$ cat src/rtl/grey_decode_if.sv
// grey_decode_if: request/result bundle between a requester and the Grey digit decoder.
interface grey_decode_if;
  logic        i_start;
  logic [44:0] i_digits;
  logic        o_busy;
  logic        o_done;
  logic [29:0] o_value;
  logic [35:0] o_bcd;
  logic        o_err;
  logic [3:0]  o_err_pos;
  modport master (output i_start, i_digits, input o_busy, o_done, o_value, o_bcd, o_err, o_err_pos);
  modport slave  (input i_start, i_digits, output o_busy, o_done, o_value, o_bcd, o_err, o_err_pos);
endinterface

$ cat src/rtl/grey_decode.sv
// grey_decode: serial nine-digit Grey-to-binary/BCD converter, one digit per cycle, MS digit first.
module grey_decode (
  input  logic i_clk,
  input  logic i_rst,
  grey_decode_if.slave bus
);
  typedef enum logic [1:0] {IDLE, CONV, DONE} state_t;
  state_t      state, state_n;
  logic [44:0] digits_q;
  logic [29:0] acc;
  logic [35:0] bcd;
  logic [3:0]  idx;
  logic        err;
  logic [3:0]  err_pos;
  logic [29:0] value_q;
  logic [35:0] bcd_q;
  logic        done_q, err_q;
  logic [3:0]  pos_q;
  logic [4:0]  code;
  logic [3:0]  val;
  logic        ok;
  // The latched word shifts left each cycle, so the digit being decoded is always the top field.
  assign code = digits_q[44:40];
  always_comb begin
    val = 4'd0;
    ok  = 1'b1;
    case (code)
      5'b00000: val = 4'd0;
      5'b00001: val = 4'd1;
      5'b00011: val = 4'd2;
      5'b00010: val = 4'd3;
      5'b00110: val = 4'd4;
      5'b00100: val = 4'd5;
      5'b01100: val = 4'd6;
      5'b01000: val = 4'd7;
      5'b11000: val = 4'd8;
      5'b10000: val = 4'd9;
      default:  ok  = 1'b0;
    endcase
  end
  always_ff @(posedge i_clk)
    if (i_rst) state <= IDLE;
    else state <= state_n;
  always_comb begin
    state_n = IDLE;
    state_n = state == IDLE ? (bus.i_start ? CONV : IDLE) :
              state == CONV ? (idx == 4'd0 ? DONE : CONV) : IDLE;
  end
  always_ff @(posedge i_clk)
    if (i_rst) begin
      digits_q <= '0;
      acc      <= '0;
      bcd      <= '0;
      idx      <= '0;
      err      <= 1'b0;
      err_pos  <= '0;
      value_q  <= '0;
      bcd_q    <= '0;
      done_q   <= 1'b0;
      err_q    <= 1'b0;
      pos_q    <= '0;
    end else begin
      done_q <= state == DONE;
      if (state == IDLE && bus.i_start) begin
        digits_q <= bus.i_digits;
        acc      <= '0;
        bcd      <= '0;
        idx      <= 4'd8;
        err      <= 1'b0;
        err_pos  <= '0;
      end else if (state == CONV) begin
        digits_q <= {digits_q[39:0], 5'b0};
        acc      <= acc * 30'd10 + 30'(val);
        bcd      <= {bcd[31:0], val};
        idx      <= idx - 4'd1;
        if (!ok && !err) begin
          err     <= 1'b1;
          err_pos <= idx;
        end
      end
      if (state == DONE) begin
        value_q <= acc;
        bcd_q   <= bcd;
        err_q   <= err;
        pos_q   <= err_pos;
      end
    end
  assign bus.o_busy    = state != IDLE;
  assign bus.o_done    = done_q;
  assign bus.o_value   = value_q;
  assign bus.o_bcd     = bcd_q;
  assign bus.o_err     = err_q;
  assign bus.o_err_pos = pos_q;
endmodule
$ cat src/flat_wrapper.sv
// flat-port wrapper written by rule: the top's interface ports become plain ports
module grey_decode_flat 
  (i_clk, i_rst, bus_i_start, bus_i_digits, bus_o_busy, bus_o_done, bus_o_value, bus_o_bcd, bus_o_err, bus_o_err_pos);
  grey_decode_if bus_i ();
  input  logic i_clk;
  input  logic i_rst;
  input wire logic [$bits(bus_i.i_start)-1:0] bus_i_start;
  input wire logic [$bits(bus_i.i_digits)-1:0] bus_i_digits;
  output wire logic [$bits(bus_i.o_busy)-1:0] bus_o_busy;
  output wire logic [$bits(bus_i.o_done)-1:0] bus_o_done;
  output wire logic [$bits(bus_i.o_value)-1:0] bus_o_value;
  output wire logic [$bits(bus_i.o_bcd)-1:0] bus_o_bcd;
  output wire logic [$bits(bus_i.o_err)-1:0] bus_o_err;
  output wire logic [$bits(bus_i.o_err_pos)-1:0] bus_o_err_pos;
  assign bus_i.i_start = bus_i_start;
  assign bus_i.i_digits = bus_i_digits;
  assign bus_o_busy = bus_i.o_busy;
  assign bus_o_done = bus_i.o_done;
  assign bus_o_value = bus_i.o_value;
  assign bus_o_bcd = bus_i.o_bcd;
  assign bus_o_err = bus_i.o_err;
  assign bus_o_err_pos = bus_i.o_err_pos;
  grey_decode u_core (.i_clk(i_clk), .i_rst(i_rst), .bus(bus_i));
endmodule
$ cat config.mk
export PLATFORM = asap7
export DESIGN_NAME = grey_decode_flat
export DESIGN_NICKNAME = d
export VERILOG_FILES = /design/src/rtl/grey_decode_if.sv /design/src/rtl/grey_decode.sv /design/src/flat_wrapper.sv
export SDC_FILE = /design/constraint.sdc
export NUM_CORES = 1
export LEC_CHECK = 0
export ABC_AREA = 1
export BUFFER_PORTS_ARGS = -buffer_cell BUFx2_ASAP7_75t_R
export CAP_MARGIN = 20
export CORE_MARGIN = 2
export CORE_UTILIZATION = 60
export CORNER = BC
export CTS_CLUSTER_SIZE = 40
export DETAILED_ROUTE_END_ITERATION = 16
export PLACE_DENSITY = 0.81
export RECOVER_POWER = 50
export SLEW_MARGIN = 20
export SYNTH_ARGS = -nofsm -noshare
export SYNTH_HDL_FRONTEND = slang
export SYNTH_SLANG_ARGS = --single-unit
$ cat constraint.sdc
# times in ps, capacitances in fF
create_clock -name i_clk -period 580 [get_ports i_clk]
set_input_delay 58 -clock i_clk [delete_from_list [all_inputs] [get_ports i_clk]]
set_output_delay 58 -clock i_clk [all_outputs]
set_load 2 [all_outputs]
Yosys cells after proc, flatten, opt, wreduce, memory -nomap -nowiden
Cells that the tools add are included.

word-level totals
  flip-flop bits (word level) = 194
  input bits = 48
  output and inout bits = 73

cells by class
  add/subtract/negate cells = 2
  $mul = 1
  equality and inequality tests = 11
  mux-type cells = 10
  reductions and logical operators = 12

operator list
  operator                                             number
  two-way mux 45 bit                                   2
  case mux 4 bit (9 select lines)                      1
  adder 30 x 4 -> 30 bit                               1
  multiplier 30 x 3 -> 29 bit, second input constant   1
  equality test 5 x 2 -> 1 bit, second input constant  2
  equality test 5 x 3 -> 1 bit, second input constant  2
  equality test 5 x 4 -> 1 bit, second input constant  2
  equality test 5 bit, second input constant           2
  OR reduction 10 bit                                  1
  two-way mux 4 bit                                    2
  two-way mux 2 bit                                    3
  equality test 5 x 1 -> 1 bit, second input constant  1
  logical NOT 5 bit                                    1
  logical NOT 4 bit                                    1
  nonzero test 2 bit                                   2
  subtractor 4 x 1 -> 4 bit, second input constant     1
  equality test 2 x 1 -> 1 bit, second input constant  1
  equality test 2 bit, second input constant           1
  logical AND 1 bit                                    2
  logical NOT 1 bit                                    2
  logical NOT 2 bit                                    1
  two-way mux 1 bit                                    2
  AND reduction 2 bit                                  1
  OR reduction 2 bit                                   1

Depth between registers and ports, before layout
Gate-level depths: netlist (run 1).

  word-level depth = 6
  mapped depth = 18
  depth with buffers taken out = 17

Worst setup path before layout (run 1)
Ideal clock, no wire load.

  path kind = reg-to-reg
  start point = register u_core.acc[3]
  end point = register u_core.acc[28]
  setup time = 15.0 ps
  arrival = 380.7 ps
  data required time = 565.0 ps
  slack = 184.3 ps
  cell stages (with the launch flop) = 19
  path buffers = 1
  period minus slack after synthesis = 395.7 ps
  cell sequence = DFFHQNx1 > BUFx6f > NOR2x1 > INVx1 > FAx1 > INVx1 > OAI21x1 > AOI21x1 > OAI21x1 > XOR2x2 > NAND2x2 > NOR2x2 > NAND2x2 > NOR2x2 > NAND3x2 > INVx2 > AOI21x1 > NOR2x1 > AOI21x1

on the way
  longest elaborated chain between the ends = 2

ends and longest elaborated chain
  item                         line               source
  from (decl)                  grey_decode.sv:10  logic [29:0] acc;
  from (signal assigned)       grey_decode.sv:73  acc <= acc * 30'd10 + 30'(val);
  multiplier 30 x 3 -> 29 bit  grey_decode.sv:73
  adder 30 x 4 -> 30 bit       grey_decode.sv:73

Every way passes these cells.
A chain may end at the register's enable or synchronous reset.

Worst setup path after layout (run 1)
Ends and elaborated chain as after synthesis.

==> key figures, run 1 <==
Setup path
  – Kind of capture point of the worst setup path: flip-flop
  – Classification of the worst setup path: flip-flop to flip-flop
  – Slowest cell on the critical path: FAx1
  – Cells along the critical path: NOR2x1 -> INVx1 -> FAx1 -> INVx1 -> AOI21x1 -> AOI21x1 -> OAI21x1 -> XOR2x2 -> NAND2x2 -> NOR2x2 -> NAND2x2 -> NOR2x2 -> NAND3x2 -> INVx2 -> AOI21x1 -> NOR2x1 -> AOI21x1
  – Most used cell, CP: AOI21x1
  – Max incr delay on CP: 80 ps
  – Worst Path Arrival: 496 ps
  – Kind of start point of the critical path: flip-flop
  – Worst EP required: 631 ps
  – Buffers and inverters on the worst path: 3
  – Critical-path maximum fanout: 7
  – Dominant delay contributor by cell family on the critical path: simple AND/OR/NAND/NOR gates

Logic synthesis
  – Fraction of post-synthesis cell area in the top cell type by area: 31.8%
  – Number of synthesized register bits: between 150 and 200
  – Synth Cell Area: 176 µm²
  – Leading area contributor after synthesis: DFFHQNx1
  – Post-Syn Instances: around 1500
  – Mean instance size in the synthesized netlist: approximately 0.12 µm²
  – Distinct cells, synth: 34
  – Sequential share of the synthesized area: a little under a third
  – Top cells by area in the synthesized netlist: DFFHQNx1 (32%), NAND2x1 (8.0%), XOR2x2 (8.0%), NOR2x1 (6.5%), INVx1 (6.5%)
  – Yosys warns: 1
  – Net count of the mapped netlist: 1516

Detailed routing
  – M4 Wirelength: 297 µm
  – Detailed Routing Iterations Pass 1: 4
  – Sum of routed wire segments on M2: 1.36 mm
  – Uppermost signal routing layer after detailed routing: M5
  – Wire length per cell after detailed routing: 1.99 µm
  – Detail Route Antenna Nets: 0
  – Violation count after the first detailed-routing iteration: 223
  – Detailed-route wire length: 3.35 mm
  – DRC errors left: 0
  – Routed vias/inst: 6.95
  – Routed via count: 11700
  – Sum of M3 wire segment lengths after detailed routing: 1.61 mm

Layout
  – Share of layout cells above drive strength 1: between 30% and 40%
  – Area taken by multi-input logic gates: about 100 µm²
  – Sequential cell area in the final layout: about 56 µm²
  – Fin nets: 1600
  – Synth-to-Final Area Change: 8.40%
  – Filler instances: 1478
  – # diodes: 0

Timing
  – Skew final: 13.3 ps
  – Final WS setup: 134 ps
  – Worst slew margin relative to its limit: -19.5%
  – Maximum frequency from static timing analysis: 2240 MHz
  – Post-Route Setup TNS: 0 ps
  – Actual slew at the worst max-slew pin: 382 ps
  – Final number of setup-violating endpoints: 0
  – Post-route fraction of the period consumed by the critical path: between 70% and 80%
  – Final Hold Fails: 0
  – Unrepaired setup endpoints after global routing: false
  – Number of pins exceeding their max-slew limit in the final report: 131
  – Shortest period the worst path allows: around 450 ps

Place
  – Estimated wirelength of the detail-placed design: 2.53 mm
  – Input/output buffers: 120
  – Setup slack after placement: 140 ps
  – Routability congestion estimate from global placement: slightly above 0.6

Floorplanning
  – Number of placement rows: slightly above 60
  – Die outline area: 446 µm²
  – Count of boundary I/O pins: roughly 120
  – Initial Utilization: 61.6%
  – Vertical die dimension: 21.1 µm
  – Die W: 21.1 µm
  – Core Area: around 290 µm²

GRT
  – Global Route Usage Sum: 8.92%
  – Largest net degree at the start of global routing: 87
  – Global-route wire length before repair: 5.32 mm
  – GRT overflow: 0
  – Vias in the first global route: 10600

Power
  – Worst vdd rail ir drop: around 0.0033 V
  – Power per unit of standard cell area: about 7400 nW/µm²
  – Leak pwr: 125 nW

Flow run
  – Max-cap viol count: 2

Clocking
  – Worst-skew pair later-pin latency: 71 ps
  – TritonCTS clock tree: done
  – Number of buffers created by CTS: 17
  – Resize count post-CTS: 0
  – Clock input transition at the sequential cells of the worst setup and hold paths: 17 ps
  – Max Buffers Root-to-Sink: 2
  – Number of H-tree levels: 4
  – Root buf cell: BUFx4
  – Clk sinks: around 190

Outcome
  – Failing checks: max-capacitance violations, max-slew violations
  – Result of the run: complete, but fails checks

Hold path
  – Class of the worst hold path: primary input to flip-flop
registers in the layout, summed over array words and instances (netlist names), 2 cells and up:
register / flops
u_core.bcd: 36
u_core.err_pos: 4
u_core.bus.o_err_pos: 4
u_core.digits_q: 45
u_core.state: 2
u_core.idx: 4
u_core.bus.o_bcd: 36
u_core.bus.o_value: 29
u_core.acc: 29
worst paths after layout:
check | start | to | slack (ps) | depth (start not counted)
max | u_core.acc[3] | u_core.acc[28] | 134 | 17
min | bus_i_digits[33] | u_core.digits_q[33] | 0.5 | 2
max reg2reg | u_core.acc[3] | u_core.acc[28] | 134 | 17
min reg2reg | u_core.idx[3] | u_core.state[1] | 39 | 1
kinds of logic (layout without fill, tap and decap cells):
family	Yosys count	after routing	share of synthesized area, %
AOI/OAI and AO/OA	367	367	22.9
xor gates and xnor gates	116	116	10.6
adders and majority gates	3	3	0.348
buffers and inverters	341	437	9.94
DFF	192	192	31.8
and+or+nand+nor	446	446	24.4
stage by stage:
stage | hold WS [ps] | cells | power, mW | utilization [%] | area, µm²
final | 0.470 | 1685 | 1.41 | 66.8 | 191
after CTS | 0.0781 | 1678 | 1.41 | 66.7 | 190
after global placement | 41.6 | 1644 | 0.997 | 64.3 | 184
after floorplan | 40.2 | 1465 | 0.954 | - | 176
after detailed placement | 43.5 | 1644 | 1.00 | 64.3 | 184
after global routing | 0.463 | 1685 | 1.45 | 66.8 | 191
metal layers:
layer / up-vias / global-route usage (%)
M6: 0 / 0
M4: 81 / 2.93
M5: 0 / 1.89
M2: 6299 / 20.9
M3: 572 / 17.5
M1: 4759 / -
M7: - / 0
power by group:
part           switching, mW  internal [mW]
Combinational          0.209          0.189
Clock                  0.233          0.192
Sequential            0.0342          0.557
what timing repair did:
action / 4_1_cts / 5_1_grt
endpoints found under the hold margin: 3 / 7
setup buffers: 0 / 0
hold buffers: 3 / 7
cells in the final DEF, fill, tap and decap left out, types with 2 or more instances in the layout:
cell type and n:
NAND2x2 11, BUFx10 16, AO221x1 7, AND2x2 76, XNOR2x2 19, NAND3x1 9, OA21x2 62, INVx1 260
AO22x1 34, CKINVDCx9p33 2, NAND2x1 162, XOR2x1 8, NOR3x1 7, OAI21x1 45, AO21x1 86, AOI21x1 52
AO32x1 5, OR4x1 4, NAND3x2 4, DFFHQNx1 192, INVx2 11, OA211x2 74, BUFx2 130, NOR2x2 18
AND3x1 17, FAx1 3, CKINVDCx10 2, INVx5 5, XOR2x2 88, BUFx3 4, OR2x2 5, NOR2x1 131
INVx8 2, AOI221x1 2
Yosys cell counts:
master and n:
AOI221x1 2, OR2x2 5, DFFHQNx1 192, AND3x1 17
NAND2x1 162, XNOR2x1 1, OAI21x1 45, NAND3x1 9
NAND2x2 11, INVx2 10, XNOR2x2 19, OA211x2 74
FAx1 3, BUFx2 63, NOR3x2 1, AND4x1 1
BUFx4f 2, INVx1 261, AO221x1 7, AO22x1 34
OR4x1 4, NOR3x1 7, AO21x1 86, BUFx3 1
BUFx6f 4, NOR2x1 131, AND2x2 76, AOI21x1 52
OA21x2 62, AO32x1 5, XOR2x1 8, NAND3x2 4
XOR2x2 88, NOR2x2 18
area by class of cell:
cell class	instances	share of cell area (%)
Inverter	271	6.29
Clock buffer	17	1.76
Multi-Input combinational cell	932	53.8
Tap cell	124	1.89
Timing Repair Buffer	135	5.23
Sequential cell	192	29.3
Clock inverter	14	1.73
Power figures use the tool's default switching activity.
==> inputs of run 2 (changes only) <==
==> constraint.sdc (replaced) <==
# times in ps, capacitances in fF
create_clock -name i_clk -period 470 [get_ports i_clk]
set_input_delay 47 -clock i_clk [delete_from_list [all_inputs] [get_ports i_clk]]
set_output_delay 47 -clock i_clk [all_outputs]
set_load 2 [all_outputs]
==> run 2 against run 1 <==
  * The run still ends with max-capacitance violations, max-slew violations unresolved
  * Die area unchanged
  * Worst setup slack worse by 65 ps
  * Wire length about the same
  * Largest cell class unchanged
==> key figures, run 2 (synthesis results as in run 1) <==
Setup path
  – Classification of the worst setup path: flip-flop to flip-flop
  – Most used cell, CP: AOI21x1
  – Buffers and inverters on the worst path: 4
  – Critical-path maximum fanout: 7
  – Worst EP required: 518 ps
  – Kind of start point of the critical path: flip-flop
  – Slowest cell on the critical path: DFFHQNx1
  – Cells along the critical path: NOR2x1 -> INVx1 -> FAx1 -> BUFx3 -> INVx1 -> OAI21x1 -> AOI21x1 -> OAI21x1 -> XOR2x2 -> NAND2x2 -> NOR2x2 -> NAND2x2 -> NOR2x2 -> NAND3x2 -> INVx2 -> AOI21x1 -> NOR2x1 -> AOI21x1
  – Worst Path Arrival: 449 ps
  – Max incr delay on CP: 65 ps
  – Kind of capture point of the worst setup path: flip-flop
  – Dominant delay contributor by cell family on the critical path: simple AND/OR/NAND/NOR gates

Clocking
  – Number of H-tree levels: 4
  – Number of buffers created by CTS: 17
  – TritonCTS clock tree: done
  – Clock input transition at the sequential cells of the worst setup and hold paths: 20 ps
  – Max Buffers Root-to-Sink: 2
  – Resize count post-CTS: 0
  – Worst-skew pair later-pin latency: 65 ps
  – Clk sinks: 192
  – Root buf cell: BUFx4

Flow run
  – Max-cap viol count: 1

Timing
  – Worst slew margin relative to its limit: -53.8%
  – Skew final: approximately 6.5 ps
  – Post-route fraction of the period consumed by the critical path: a little under nine tenths
  – Unrepaired setup endpoints after global routing: false
  – Number of pins exceeding their max-slew limit in the final report: 131
  – Hold Slack: 1.70 ps
  – Actual slew at the worst max-slew pin: 492 ps
  – Shortest period the worst path allows: approximately 400 ps
  – Final number of setup-violating endpoints: 0
  – Final Hold Fails: 0
  – Post-Route Setup TNS: 0 ps
  – Maximum frequency from static timing analysis: 2500 MHz
  – Final WS setup: 69.3 ps

Layout
  – Utilization of the core after routing: 67.0%
  – Fin nets: 1607
  – Synth-to-Final Area Change: 8.69%
  – Area of all placed cells without fillers: 191 µm²
  – Number of flip-flops in the largest register: 45
  – Most common cell after layout, fill and taps aside: INVx1
  – Share of layout cells above drive strength 1: about 35%
  – Most frequent cells in the layout: INVx1 (260), DFFHQNx1 (192), NAND2x1 (162), BUFx2 (136), NOR2x1 (130)
  – # diodes: 0
  – Top reg by flops: u_core.digits_q

Detailed routing
  – DRC errors left: 0
  – Detailed-route wire length: 3.35 mm
  – Detail Route Antenna Nets: 0
  – Routed via count: 11700
  – Detailed Routing Iterations Pass 1: 4
  – Violation count after the first detailed-routing iteration: between 200 and 300
  – Routed vias/inst: around 6.9
  – Wire length per cell after detailed routing: 1.98 µm

Floorplanning
  – Initial Utilization: 61.6%
  – Count of boundary I/O pins: 121
  – Die W: 21.1 µm
  – Number of placement rows: 62
  – Vertical die dimension: 21.1 µm
  – Die outline area: 446 µm²
  – Core Area: 286 µm²

Power
  – Clock power share: 29.8%
  – Sequential cell fraction of total power: 41.8%
  – Comb power frac: 28.4%
  – Internal power consumption: 1.16 mW
  – Net switching power figure: 587 µW
  – Share of total power consumed by net switching: 33.6%
  – Leak pwr: 125 nW
  – Worst vdd rail ir drop: around 0.0041 V
  – Power per unit of standard cell area: 9130 nW/µm²

Place
  – Setup slack after placement: 80.3 ps
  – Area after detailed placement: 184 µm²
  – Estimated wirelength of the detail-placed design: roughly 2.5 mm
  – Routability congestion estimate from global placement: 0.608
  – Input/output buffers: 120

Outcome
  – Result of the run: complete, but fails checks
  – Failing checks: max-capacitance violations, max-slew violations

Hold path
  – Class of the worst hold path: primary input to flip-flop

GRT
  – GRT overflow: 0
  – Vias in the first global route: 10900
  – Global-route wire length before repair: 5.39 mm
  – Global Route Usage Sum: under 10%
  – Largest net degree at the start of global routing: about 130
run 2: cell types whose count changed in the layout (fill, tap and decap cells not counted), sizes merged:
| cell | before | now |
|---|---|---|
| INV | 278 | 279 |
| BUF | 152 | 159 |
| CKINVDC | 7 | 6 |
run 2: tightest hold or removal path, stage by stage:
cell    delay (ps)
BUFx2           10
BUFx2           15
NOR2x1           9
run 2: metrics by stage:
step | instances | total power, mW
floorplan | 1465 | 1.18
global placement | 1646 | 1.23
detailed placement | 1646 | 1.23
CTS | 1690 | 1.74
global route | 1692 | 1.79
finish | 1692 | 1.75
run 2: path summary, 6_finish.rpt:
kind	start	end	slack, ps	cells after the start
setup reg to reg	u_core.acc[3]	u_core.acc[28]	69	18
hold reg to reg	u_core.idx[3]	u_core.state[1]	43	1
setup / recovery	u_core.acc[3]	u_core.acc[28]	69	18
hold / removal	i_rst	u_core.bus.o_done	2	3
run 2: power by group through the flow:
stage,clock [mW],combinational (mW),sequential [mW]
floorplan,0,0.436,0.741
CTS,0.526,0.487,0.731
detailed placement,0,0.482,0.752
global placement,0,0.479,0.752
global route,0.543,0.518,0.733
finish,0.522,0.496,0.730
run 2: timing repair:
item,in CTS,in global routing
hold buffers,13,0
endpoints found under the setup margin,0,0
setup buffers,0,0
endpoints found under the hold margin,13,0
run 2: final cells by class:
class,instances,area [µm²]
clock buffer,17,3.37
timing repair buffer,142,10.7
tap,124,3.62
inverter,271,12.0
sequential,192,56.0
clock inverter,14,3.05
fill,1504,94.3
multi-input combinational,932,103
run 2: layer usage:
layer | wire [µm] | vias up | GRT usage [%]
M5 | 88 | 0 | 2.01
M4 | 323 | 91 | 2.83
M2 | 1330 | 6295 | 21.1
M1 | - | 4771 | -
M6 | 0 | 0 | 0
M7 | 0 | - | 0
M3 | 1600 | 580 | 17.6
==> inputs of run 3 (changes only) <==
--- a/config.mk
+++ b/config.mk
@@ -11,6 +11,7 @@
 export CORE_MARGIN = 2
 export CORE_UTILIZATION = 60
 export CORNER = BC
+export CTS_BUF_LIST = BUFx16f_ASAP7_75t_R
 export CTS_CLUSTER_SIZE = 40
 export DETAILED_ROUTE_END_ITERATION = 16
 export PLACE_DENSITY = 0.81
==> run 3 against run 2 <==
  * The flow still finishes with violations (max-capacitance violations, max-slew violations)
  * Sequential share of layout area down 0.11 points
  * Combinational power down 1%
  * Sequential power about the same
  * Critical path type unchanged
  * Critical endpoint unchanged
  * Largest power group unchanged
==> key figures, run 3 (synthesis results as in run 1) <==
Layout
  – Most common cell after layout, fill and taps aside: INVx1
  – Most frequent cells in the layout: INVx1 (260), DFFHQNx1 (192), NAND2x1 (162), NOR2x1 (130), BUFx2 (123)
  – Share of layout cells above drive strength 1: about a third
  – Synth-to-Final Area Change: 9.09%
  – Fin nets: 1592
  – Number of flip-flops in the largest register: 45
  – # diodes: 0
  – Filler instances: 1498
  – Top reg by flops: u_core.digits_q

Clocking
  – Worst-skew pair later-pin latency: 51 ps
  – Root buf cell: BUFx16f
  – Number of buffers created by CTS: 17
  – Max Buffers Root-to-Sink: 2
  – Resize count post-CTS: 0
  – Number of buffers added for setup after CTS: 0
  – TritonCTS clock tree: done
  – Hold_buf cts: 0
  – Clock input transition at the sequential cells of the worst setup and hold paths: 16 ps
  – Number of H-tree levels: 4
  – Clk sinks: between 150 and 200

Detailed routing
  – Detailed Routing Iterations Pass 1: 4
  – DRC errors left: 0
  – Wire length per cell after detailed routing: 1.99 µm
  – Violation count after the first detailed-routing iteration: just under 300
  – Sum of routed wire segments on M2: 1.35 mm
  – Detail Route Antenna Nets: 0
  – Routed via count: 11700
  – Detailed-route wire length: 3.34 mm
  – M4 Wirelength: ~300 µm
  – Sum of M3 wire segment lengths after detailed routing: around 1.6 mm
  – Routed vias/inst: 7.00

Timing
  – Number of pins exceeding their max-slew limit in the final report: 131
  – Final WS setup: 73.3 ps
  – Post-Route Setup TNS: 0 ps
  – Maximum frequency from static timing analysis: 2520 MHz
  – Final number of setup-violating endpoints: 0
  – Final Hold Fails: 0
  – Post-route fraction of the period consumed by the critical path: 84.4%
  – Skew final: 7.73 ps
  – Worst slew margin relative to its limit: -30.8%
  – Actual slew at the worst max-slew pin: 419 ps
  – Unrepaired setup endpoints after global routing: false
  – Shortest period the worst path allows: 397 ps

Place
  – Routability congestion estimate from global placement: 0.608
  – Estimated wirelength of the detail-placed design: 2.48 mm
  – Input/output buffers: 120
  – Setup slack after placement: 80.3 ps

Power
  – Internal power consumption: 1.29 mW
  – Share of total power consumed by net switching: 32.3%
  – Worst vdd rail ir drop: 0.00594 V
  – Net switching power figure: 614 µW
  – Leak pwr: 127 nW
  – Sequential cell fraction of total power: about two fifths
  – Comb power frac: around a quarter
  – Clock power share: 35.7%
  – Power per unit of standard cell area: 9890 nW/µm²

GRT
  – GRT overflow: 0
  – Global route hottest layer: M2
  – Largest net degree at the start of global routing: 131
  – Global Route Usage Sum: approximately 9.0%
  – Routing usage on M3: 17.5%
  – M4 routing resource usage after global routing: 2.90%
  – GR Layer Usage M2: 21.0%
  – Global-route wire length before repair: 5.36 mm
  – Vias in the first global route: 10800

Setup path
  – Kind of start point of the critical path: flip-flop
  – Worst EP required: 502 ps
  – Worst Setup EP: u_core.acc[28]
  – Cells on worst reg2reg path: 18
  – Worst reg2reg path startpoint: u_core.acc[3]
  – Kind of capture point of the worst setup path: flip-flop
  – Classification of the worst setup path: flip-flop to flip-flop
  – Critical-path maximum fanout: 7
  – Start point of the critical path: u_core.acc[3]
  – Worst Path Arrival: 428 ps
  – Endpoint of the worst-slack reg-to-reg timing path: u_core.acc[28]
  – Register-to-register path setup slack: 73 ps

Floorplanning
  – Die W: 21.1 µm
  – Core Area: 286 µm²
  – Number of placement rows: just over 60
  – Die outline area: 446 µm²
  – Initial Utilization: 61.6%
  – Vertical die dimension: 21.1 µm
  – Count of boundary I/O pins: 121

Flow run
  – Max-cap viol count: 1

Outcome
  – Result of the run: complete, but fails checks
  – Failing checks: max-capacitance violations, max-slew violations

Hold path
  – Class of the worst hold path: primary input to flip-flop
  – Hold wc startpoint: i_rst
[run 3: worst max-delay path: stages (launching register included)]
cell	delay, ps
DFFHQNx1	64
NOR2x1	22
INVx1	17
FAx1	30
BUFx3	22
INVx1	18
OAI21x1	17
AOI21x1	16
OAI21x1	20
XOR2x2	31
NAND2x2	13
NOR2x2	20
NAND2x2	18
NOR2x2	14
NAND3x2	17
INVx2	7
AOI21x1	9
NOR2x1	11
AOI21x1	9
[run 3: through the flow]
step	utilization [%]	power, mW	cells	hold slack [ps]	area, µm²
detailed placement	64.3	1.23	1646	43.3	184
floorplan	-	1.18	1465	40.2	176
finish	67.2	1.90	1677	7.74	192
global route	67.2	1.95	1677	5.59	192
CTS	67.3	1.90	1677	3.99	192
global placement	64.3	1.23	1646	41.5	184
[run 3: final cells by class]
cell class                 count  area (µm²)  area share [%]
multi-input combinational    932         103            53.4
sequential                   192        56.0            29.1
inverter                     271        12.0            6.25
timing repair buffer         127        9.32            4.85
clock buffer                  17        5.45            2.84
tap                          124        3.62            1.88
clock inverter                14        3.05            1.59
[run 3: how the worst min path moves through the flow]
stage | endpoint | slack (ps) | cells past startpoint
after CTS | u_core.bus.o_done | 4 | 2
after global routing | u_core.bus.o_done | 6 | 2
after detailed placement | u_core.state[1] | 43 | 1
after global placement | u_core.state[1] | 41 | 1
after floorplan | u_core.state[1] | 40 | 1
final | u_core.bus.o_done | 8 | 2
[run 3: metal layers]
metal | vias to the layer above | share of wire, %
M5 | 0 | 2.9
M2 | 6305 | 41
M4 | 98 | 9.1
M1 | 4742 | -
M3 | 586 | 47
M6 | 0 | 0
M7 | - | 0
[run 3: power groups by stage]
stage / registers (mW) / clock network, mW / logic, mW
2_1_floorplan: 0.741 / 0 / 0.436
3_3_place_gp: 0.752 / 0 / 0.479
3_5_place_dp: 0.752 / 0 / 0.482
4_1_cts: 0.733 / 0.682 / 0.484
5_1_grt: 0.735 / 0.700 / 0.511
6_report: 0.732 / 0.679 / 0.489
